### src/rtl/load_store_unit.sv
// load_store_unit
//   Data-memory access stage. Takes the decoder memory controls and the
//   ALU address, runs one request/grant/response transaction on a 64-bit
//   data bus, and holds the core with `stall` until the access completes.
//   Loads come back aligned and sign- or zero-extended in `load_data`.
//
// Ports
//   clk, rst      clock, synchronous active-high reset
//   mem_read      load request
//   mem_write     store request (wins when both requests are high)
//   mem_sign      1 = zero-extend, 0 = sign-extend
//   mem_width     00 byte, 01 half, 10 word, 11 double
//   addr          byte address from the ALU
//   store_data    rs2 value for stores
//   stall         hold PC and pipeline (combinational)
//   load_data     extended load result (registered, held until next load)
//   misaligned    fault pulse while a misaligned access sits in IDLE
//   bus_*         request/grant/response data bus
//
// Configuration
//   LSU_MISALIGN_TRAP_EN  defined: misaligned accesses are trapped and
//                         raise `misaligned`; no bus transaction is issued.
//                         undefined: `misaligned` is 0 and the low address
//                         bits are truncated to natural alignment.

module load_store_unit #(
    parameter int REG_WIDTH  = 64,
    parameter int ADDR_WIDTH = 32
) (
    input  logic                  clk,
    input  logic                  rst,
    input  logic                  mem_read,
    input  logic                  mem_write,
    input  logic                  mem_sign,
    input  logic [1:0]            mem_width,
    input  logic [REG_WIDTH-1:0]  addr,
    input  logic [REG_WIDTH-1:0]  store_data,
    output logic                  stall,
    output logic [REG_WIDTH-1:0]  load_data,
    output logic                  misaligned,
    output logic                  bus_req,
    output logic                  bus_we,
    output logic [ADDR_WIDTH-1:0] bus_addr,
    output logic [7:0]            bus_be,
    output logic [REG_WIDTH-1:0]  bus_wdata,
    input  logic                  bus_gnt,
    input  logic                  bus_rvalid,
    input  logic [REG_WIDTH-1:0]  bus_rdata
);

    typedef enum logic [1:0] {
        IDLE = 2'd0,
        REQ  = 2'd1,
        WAIT = 2'd2,
        DONE = 2'd3
    } state_t;

    state_t                 state_q, state_d;

    logic                   we_q;
    logic                   sign_q;
    logic [1:0]             width_q;
    logic [2:0]             off_q;
    logic [ADDR_WIDTH-1:0]  bus_addr_q;
    logic [7:0]             bus_be_q;
    logic [REG_WIDTH-1:0]   bus_wdata_q;
    logic [REG_WIDTH-1:0]   load_data_q;

    logic                   access;
    logic [2:0]             off;
    logic [2:0]             eff_off;
    logic                   misalign_cond;
    logic [7:0]             be_d;
    logic [REG_WIDTH-1:0]   wdata_d;
    logic [REG_WIDTH-1:0]   rdata_shifted;
    logic [REG_WIDTH-1:0]   load_ext;
    logic                   unused_addr_hi;

    assign access = mem_read | mem_write;
    assign off    = addr[2:0];

    // Only the low ADDR_WIDTH address bits reach the bus.
    assign unused_addr_hi = ^addr[REG_WIDTH-1:ADDR_WIDTH];

    // Misalignment check, or natural-alignment truncation when trapping
    // is compiled out.
    always_comb begin
        misalign_cond = 1'b0;
        eff_off       = off;
`ifdef LSU_MISALIGN_TRAP_EN
        case (mem_width)
            2'b00:   misalign_cond = 1'b0;
            2'b01:   misalign_cond = off[0];
            2'b10:   misalign_cond = |off[1:0];
            default: misalign_cond = |off;
        endcase
`else
        case (mem_width)
            2'b00:   eff_off = off;
            2'b01:   eff_off = {off[2:1], 1'b0};
            2'b10:   eff_off = {off[2], 2'b00};
            default: eff_off = 3'b000;
        endcase
`endif
    end

    always_comb begin
        case (mem_width)
            2'b00:   be_d = 8'h01 << eff_off;
            2'b01:   be_d = 8'h03 << eff_off;
            2'b10:   be_d = 8'h0F << eff_off;
            default: be_d = 8'hFF;
        endcase
        wdata_d = store_data << {eff_off, 3'b000};
    end

    // Extract the addressed lane from the read data and extend it.
    always_comb begin
        rdata_shifted = bus_rdata >> {off_q, 3'b000};
        case (width_q)
            2'b00:   load_ext = {{(REG_WIDTH-8){~sign_q & rdata_shifted[7]}},
                                 rdata_shifted[7:0]};
            2'b01:   load_ext = {{(REG_WIDTH-16){~sign_q & rdata_shifted[15]}},
                                 rdata_shifted[15:0]};
            2'b10:   load_ext = {{(REG_WIDTH-32){~sign_q & rdata_shifted[31]}},
                                 rdata_shifted[31:0]};
            default: load_ext = rdata_shifted;
        endcase
    end

    always_comb begin
        state_d = state_q;
        case (state_q)
            IDLE: if (access && !misalign_cond) state_d = REQ;
            REQ:  if (bus_gnt) state_d = we_q ? DONE : WAIT;
            WAIT: if (bus_rvalid) state_d = DONE;
            DONE: state_d = IDLE;
            default: state_d = IDLE;
        endcase
    end

    always_ff @(posedge clk) begin
        if (rst) begin
            state_q     <= IDLE;
            we_q        <= 1'b0;
            sign_q      <= 1'b0;
            width_q     <= '0;
            off_q       <= '0;
            bus_addr_q  <= '0;
            bus_be_q    <= '0;
            bus_wdata_q <= '0;
            load_data_q <= '0;
        end else begin
            state_q <= state_d;
            if (state_q == IDLE && access && !misalign_cond) begin
                we_q        <= mem_write;
                sign_q      <= mem_sign;
                width_q     <= mem_width;
                off_q       <= eff_off;
                bus_addr_q  <= {addr[ADDR_WIDTH-1:3], 3'b000};
                bus_be_q    <= be_d;
                bus_wdata_q <= wdata_d;
            end
            if (state_q == WAIT && bus_rvalid) begin
                load_data_q <= load_ext;
            end
        end
    end

    assign stall      = access & ~misalign_cond & (state_q != DONE);
    assign misaligned = access & misalign_cond & (state_q == IDLE);
    assign bus_req    = (state_q == REQ);
    assign bus_we     = we_q;
    assign bus_addr   = bus_addr_q;
    assign bus_be     = bus_be_q;
    assign bus_wdata  = bus_wdata_q;
    assign load_data  = load_data_q;

endmodule

### config.mk
export PLATFORM = ihp-sg13g2
export DESIGN_NAME = load_store_unit
export DESIGN_NICKNAME = d
export VERILOG_FILES = /design/src/rtl/load_store_unit.sv
export SDC_FILE = /design/constraint.sdc
export NUM_CORES = 1
export LEC_CHECK = 0
export BUFFER_PORTS_ARGS = -buffer_cell sg13g2_buf_1
export CAP_MARGIN = 0
export CORE_ASPECT_RATIO = 0.9
export CORE_MARGIN = 20
export CORE_UTILIZATION = 57
export DETAILED_ROUTE_END_ITERATION = 12
export GPL_ROUTABILITY_DRIVEN = 0
export PLACE_DENSITY = 0.95
export SKIP_LAST_GASP = 1
export SLEW_MARGIN = 20
export SYNTH_ARGS = -nofsm -noshare
export SYNTH_HDL_FRONTEND = slang
export SYNTH_SLANG_ARGS = --single-unit
### constraint.sdc
create_clock -name clk -period 4.25 [get_ports clk]
set_input_delay 1.275 -clock clk [delete_from_list [all_inputs] [get_ports clk]]
set_output_delay 1.275 -clock clk [all_outputs]
set_load 0.01 [all_outputs]
==> Word level (Yosys, flattened, before mapping) <==
Cells that the tools add are included.
{ "totals": {"register_bits": 174, "input_bits": 201, "out_inout_bits": 172, "elab_cells": 45} }
{ "op_classes": {"n_eq_ne": 11, "shift": 5, "mux": 8, "bitwise_logic": 6, "reduce_logical": 6} }
{ "op_table": {"columns": ["op", "n"], "rows": [
  ["one-hot mux 64 bit (3 select lines)", 1],
  ["left shift 64 x 6 -> 64 bit", 1],
  ["right shift 64 x 6 -> 64 bit", 1],
  ["one-hot mux 8 bit (3 select lines)", 1],
  ["one-hot mux 3 bit (3 select lines)", 1],
  ["equality test 2 bit (second input constant)", 4],
  ["one-hot mux 2 bit (4 select lines)", 1],
  ["left shift 1 x 3 -> 8 bit (first input constant)", 1],
  ["left shift 2 x 3 -> 8 bit (first input constant)", 1],
  ["left shift 4 x 3 -> 8 bit (first input constant)", 1],
  ["equality test 2 x 1 -> 1 bit (second input constant)", 3],
  ["zero test 2 bit", 3],
  ["2-to-1 mux 2 bit", 3],
  ["!= test 2 bit (second input constant)", 3],
  ["bitwise AND 1 bit", 4],
  ["AND reduction 3 bit", 1],
  ["logical AND 1 bit", 2],
  ["!= test 2 x 1 -> 1 bit (second input constant)", 1],
  ["2-to-1 mux 1 bit", 1],
  ["NOT 1 bit", 1],
  ["OR 1 bit", 1]
]} }

==> Logic depth before layout (Yosys ltp) <==
{ "logic_depth": {"ltp_word": 4, "ltp_mapped": 10, "mapped_depth_nobuf": 6} }

==> Worst setup path after synthesis <==
Ideal clock, no wire load.
{ "synth_path": {"kind": "input to output", "start": "input port mem_write", "end": "output port stall", "arrival_ns": 1.448, "required_ns": 2.975, "slack_ns": 1.527, "cell_stages": 2, "n_path_buf": 0, "path_cell_list": "nor2_1 > a21oi_1"} }
{ "synth_via": {"elab_chain_len": 2} }
{ "synth_rtl": {"columns": ["item", "line_no", "rtl"], "rows": [
  ["start: declaration", "33", "input logic mem_write,"],
  ["OR 1 bit", "79", "assign access = mem_read | mem_write;"],
  ["bitwise AND 1 bit", "170", "assign stall = access & ~misalign_cond & (state_q != DONE);"],
  ["end: declaration", "38", "output logic stall,"]
]} }
No other way between the ends.

==> Worst setup path in the final report <==
Ends and elaborated chain as after synthesis.

==> out/results.tsv <==
metric	value	unit
period utilization	0.697	
Hold EP	bus_wdata[60]	
I/O pins	373	
RSZ-0062 raised after global routing	no	
pins over their fanout limit	1	
fmax	338	MHz
Worst Hold Class	reg2reg	
HP Start	bus_wdata[60]	
Die Ht	213	um
syn_area_per_cell	16.0	um^2
minimum clock period	2.96	ns
routed via count	11341	
share of layout cells above drive strength 1	0.0479	
Max Cap Viol	0	
die area	49400	um^2
final wirelength	55800	um
complex-gate fraction of the synthesized area	0.207	
All-Layer GR Usage	0.145	
Hold WS	0.288	ns
Setup Buffers After CTS	0	
total leakage power	0.681	uW
R2R depth	9	
fin nets	1963	
antenna cells	0	
footprint of the multi-input gates	9290	um^2
Yosys Warn Count	1	
CTS Hold Bufs	0	
CP most frequent cell	buf_1	
Final Util	0.743	
n_taps	0	
Root Driver	buf_8	
Slew Viols, Final	0	
r2r setup slk	2.01	ns
Critical path origin	mem_write	
VDD IR max	2940	uV
clk sink count	174	
failing checks	max-fanout violations	
Metal2 Use GR	0.376	
startpoint types	input port	
Vias per Instance	6.39	
H-tree depth	5	
# DRC	0	
sequential fraction of the synthesis area	0.450	
R2R Path Start	off_q[1]	
Filler cells	1413	
synthesis-to-finish area growth	27.9	%
synth top area cells	dfrbpq_1 45%, mux2_1 11%, o21ai_1 6.3%	
DR WL/cell	31.4	um
cell family with most CP delay	buffers and inverters	
register bit count reported by yosys	174	
grt peak-use layer	Metal2	
Buf+Inv Stages, Crit Path	2	
Tightest Pin Transition	0.580	ns
HPWL after DPL	45000	um
CTS Buf Count	49	
outcome	complete, but fails checks	
Die Span X	232	um
area leader, netlist	dfrbpq_1	
post-cts sizing count	0	
simple logic cell fraction of the synthesized area	0.148	
Final Worst Setup Slack	1.29	ns
GRT Metal3 Usage	0.213	
power density over cell area	195	nW/um^2
gr ovfl total	0	
crit-path max cell delay	0.15	ns
Synth Instances	1180	
FF-to-FF End	load_data[35]	
drt first pass iters	5	
Pwr Total	4730	uW
ANT nets after route	0	
final setup skew	0.0113	ns
WHS Path Cells	2	
XOR/XNOR share of the synthesized area	0	
worst relative slew slack	0.769	
global-route wire length before repair	82100	um
CTS max path bufs	3	
Final TNS setup	0	ns
TritonCTS clock tree	built	
Initial Util	0.581	
Core Region	32600	um^2
FF/Latch Area	8520	um^2
unique cell type count in the Yosys netlist	30	
Cell Area, Synth	18900	um^2
vias in the first global route	10861	
largest fanout on the critical path	4	
Max stage delay cell, worst path	nor2_1	
pre-CTS WS	1.09	ns
First DRT Iteration DRCs	1011	
pin count of the biggest net entering global routing	17	
Worst EP arrival	1.69	ns
CP Capture Type	output port	
WP data required	2.97	ns
Metal4 usage	0.0105	
critical-path cell list	buf_1 > nor2_1 > a21oi_1 > buf_1	
Setup Viol. Count Final	0	
Rows	45	
largest family of logic cells by synthesized area	compound AO/OA/AOI/OAI gates	
commonest non-fill, non-tap cell in the layout	buf_1	
commonest cells after routing, fill and taps aside	470 x buf_1, 174 x dfrbpq_1, 174 x tiehi	
Yosys top cell area share	0.450	
PortBufs	336	
kind of critical path	in2out	
Clock Pin Slew Worst Setup and Hold Paths	0.02	ns
post-synthesis mux area share	0.135	
Final Hold Vio Count	0	
initial antenna violation count	0	
Clk Latency, worst-skew pair	0.38	ns
==> state kept, by name (all words and copies together), names as in the netlist <==
name	flops
bus_we	1
load_data	64
state_q	2
bus_wdata	64
sign_q	1
bus_be	8
bus_addr	29
off_q	3
width_q	2
==> worst min-delay path, stage by stage (launching register included) <==
cell      delay, ns
dfrbpq_1       0.18
nand2_1        0.04
o21ai_1        0.04
==> final cells by class <==
class	instances	share of cell area
sequential	174	0.352
multi-input combinational	869	0.384
clock buffer	49	0.0621
clock inverter	14	0.00315
tie	178	0.0534
inverter	20	0.00457
timing repair buffer	470	0.141
==> routing by layer <==
layer / part of all wire / up-vias / wire length (um)
Metal4: 0.094 / 44 / 5240
Metal5: 0.0095 / - / 532
Metal3: 0.41 / 797 / 22900
Metal2: 0.49 / 5178 / 27100
Metal1: - / 5322 / -
==> synthesized netlist by cell type <==
library cell / n
dfrbpq_1: 174
nor2_1: 103
nor4_1: 3
mux4_1: 10
a21oi_2: 30
o21ai_1: 132
a21oi_1: 116
mux2_1: 119
or2_1: 10
nand2_1: 149
tiehi: 1
a22oi_1: 72
nand4_1: 1
buf_2: 14
buf_1: 90
a21o_1: 12
mux2_2: 1
nand3_1: 18
nor3_1: 19
nand2b_1: 23
tielo: 1
buf_8: 6
buf_4: 5
and2_1: 14
a221oi_1: 21
and2_2: 1
nor2b_1: 12
nor3_2: 3
inv_1: 19
inv_2: 1
==> how the worst max path moves through the flow <==
stage	endpoint	slack (ns)	cells after the start
after floorplan	stall	1.53	2
after global placement	load_data[53]	1.14	9
after detailed placement	load_data[53]	1.09	9
after CTS	stall	1.30	4
after global routing	stall	1.26	4
final	stall	1.29	4
==> metrics by stage <==
stage / cells / instance area [um^2]
global placement: 1711 / 22600
floorplan: 1356 / 20200
CTS: 1774 / 24200
detailed placement: 1711 / 22600
global route: 1774 / 24200
finish: 1774 / 24200
==> cells by family (layout without fill, tap and decap cells) <==
kind of cell | count (synthesis) | in the layout
other | 2 | 178
flip-flops | 174 | 174
multiplexers | 130 | 130
buffers and inverters | 135 | 553
AND/OR/NAND/NOR | 356 | 356
AO/OA/AOI/OAI | 383 | 383
==> report_power, final <==
part           total (uW)  internal (uW)  switching [uW]
Combinational         632            232             400
Clock                1690           1130             559
Sequential           2410           2360            44.2
Total                4730           3720            1000
(Power assumes the default switching activity.)
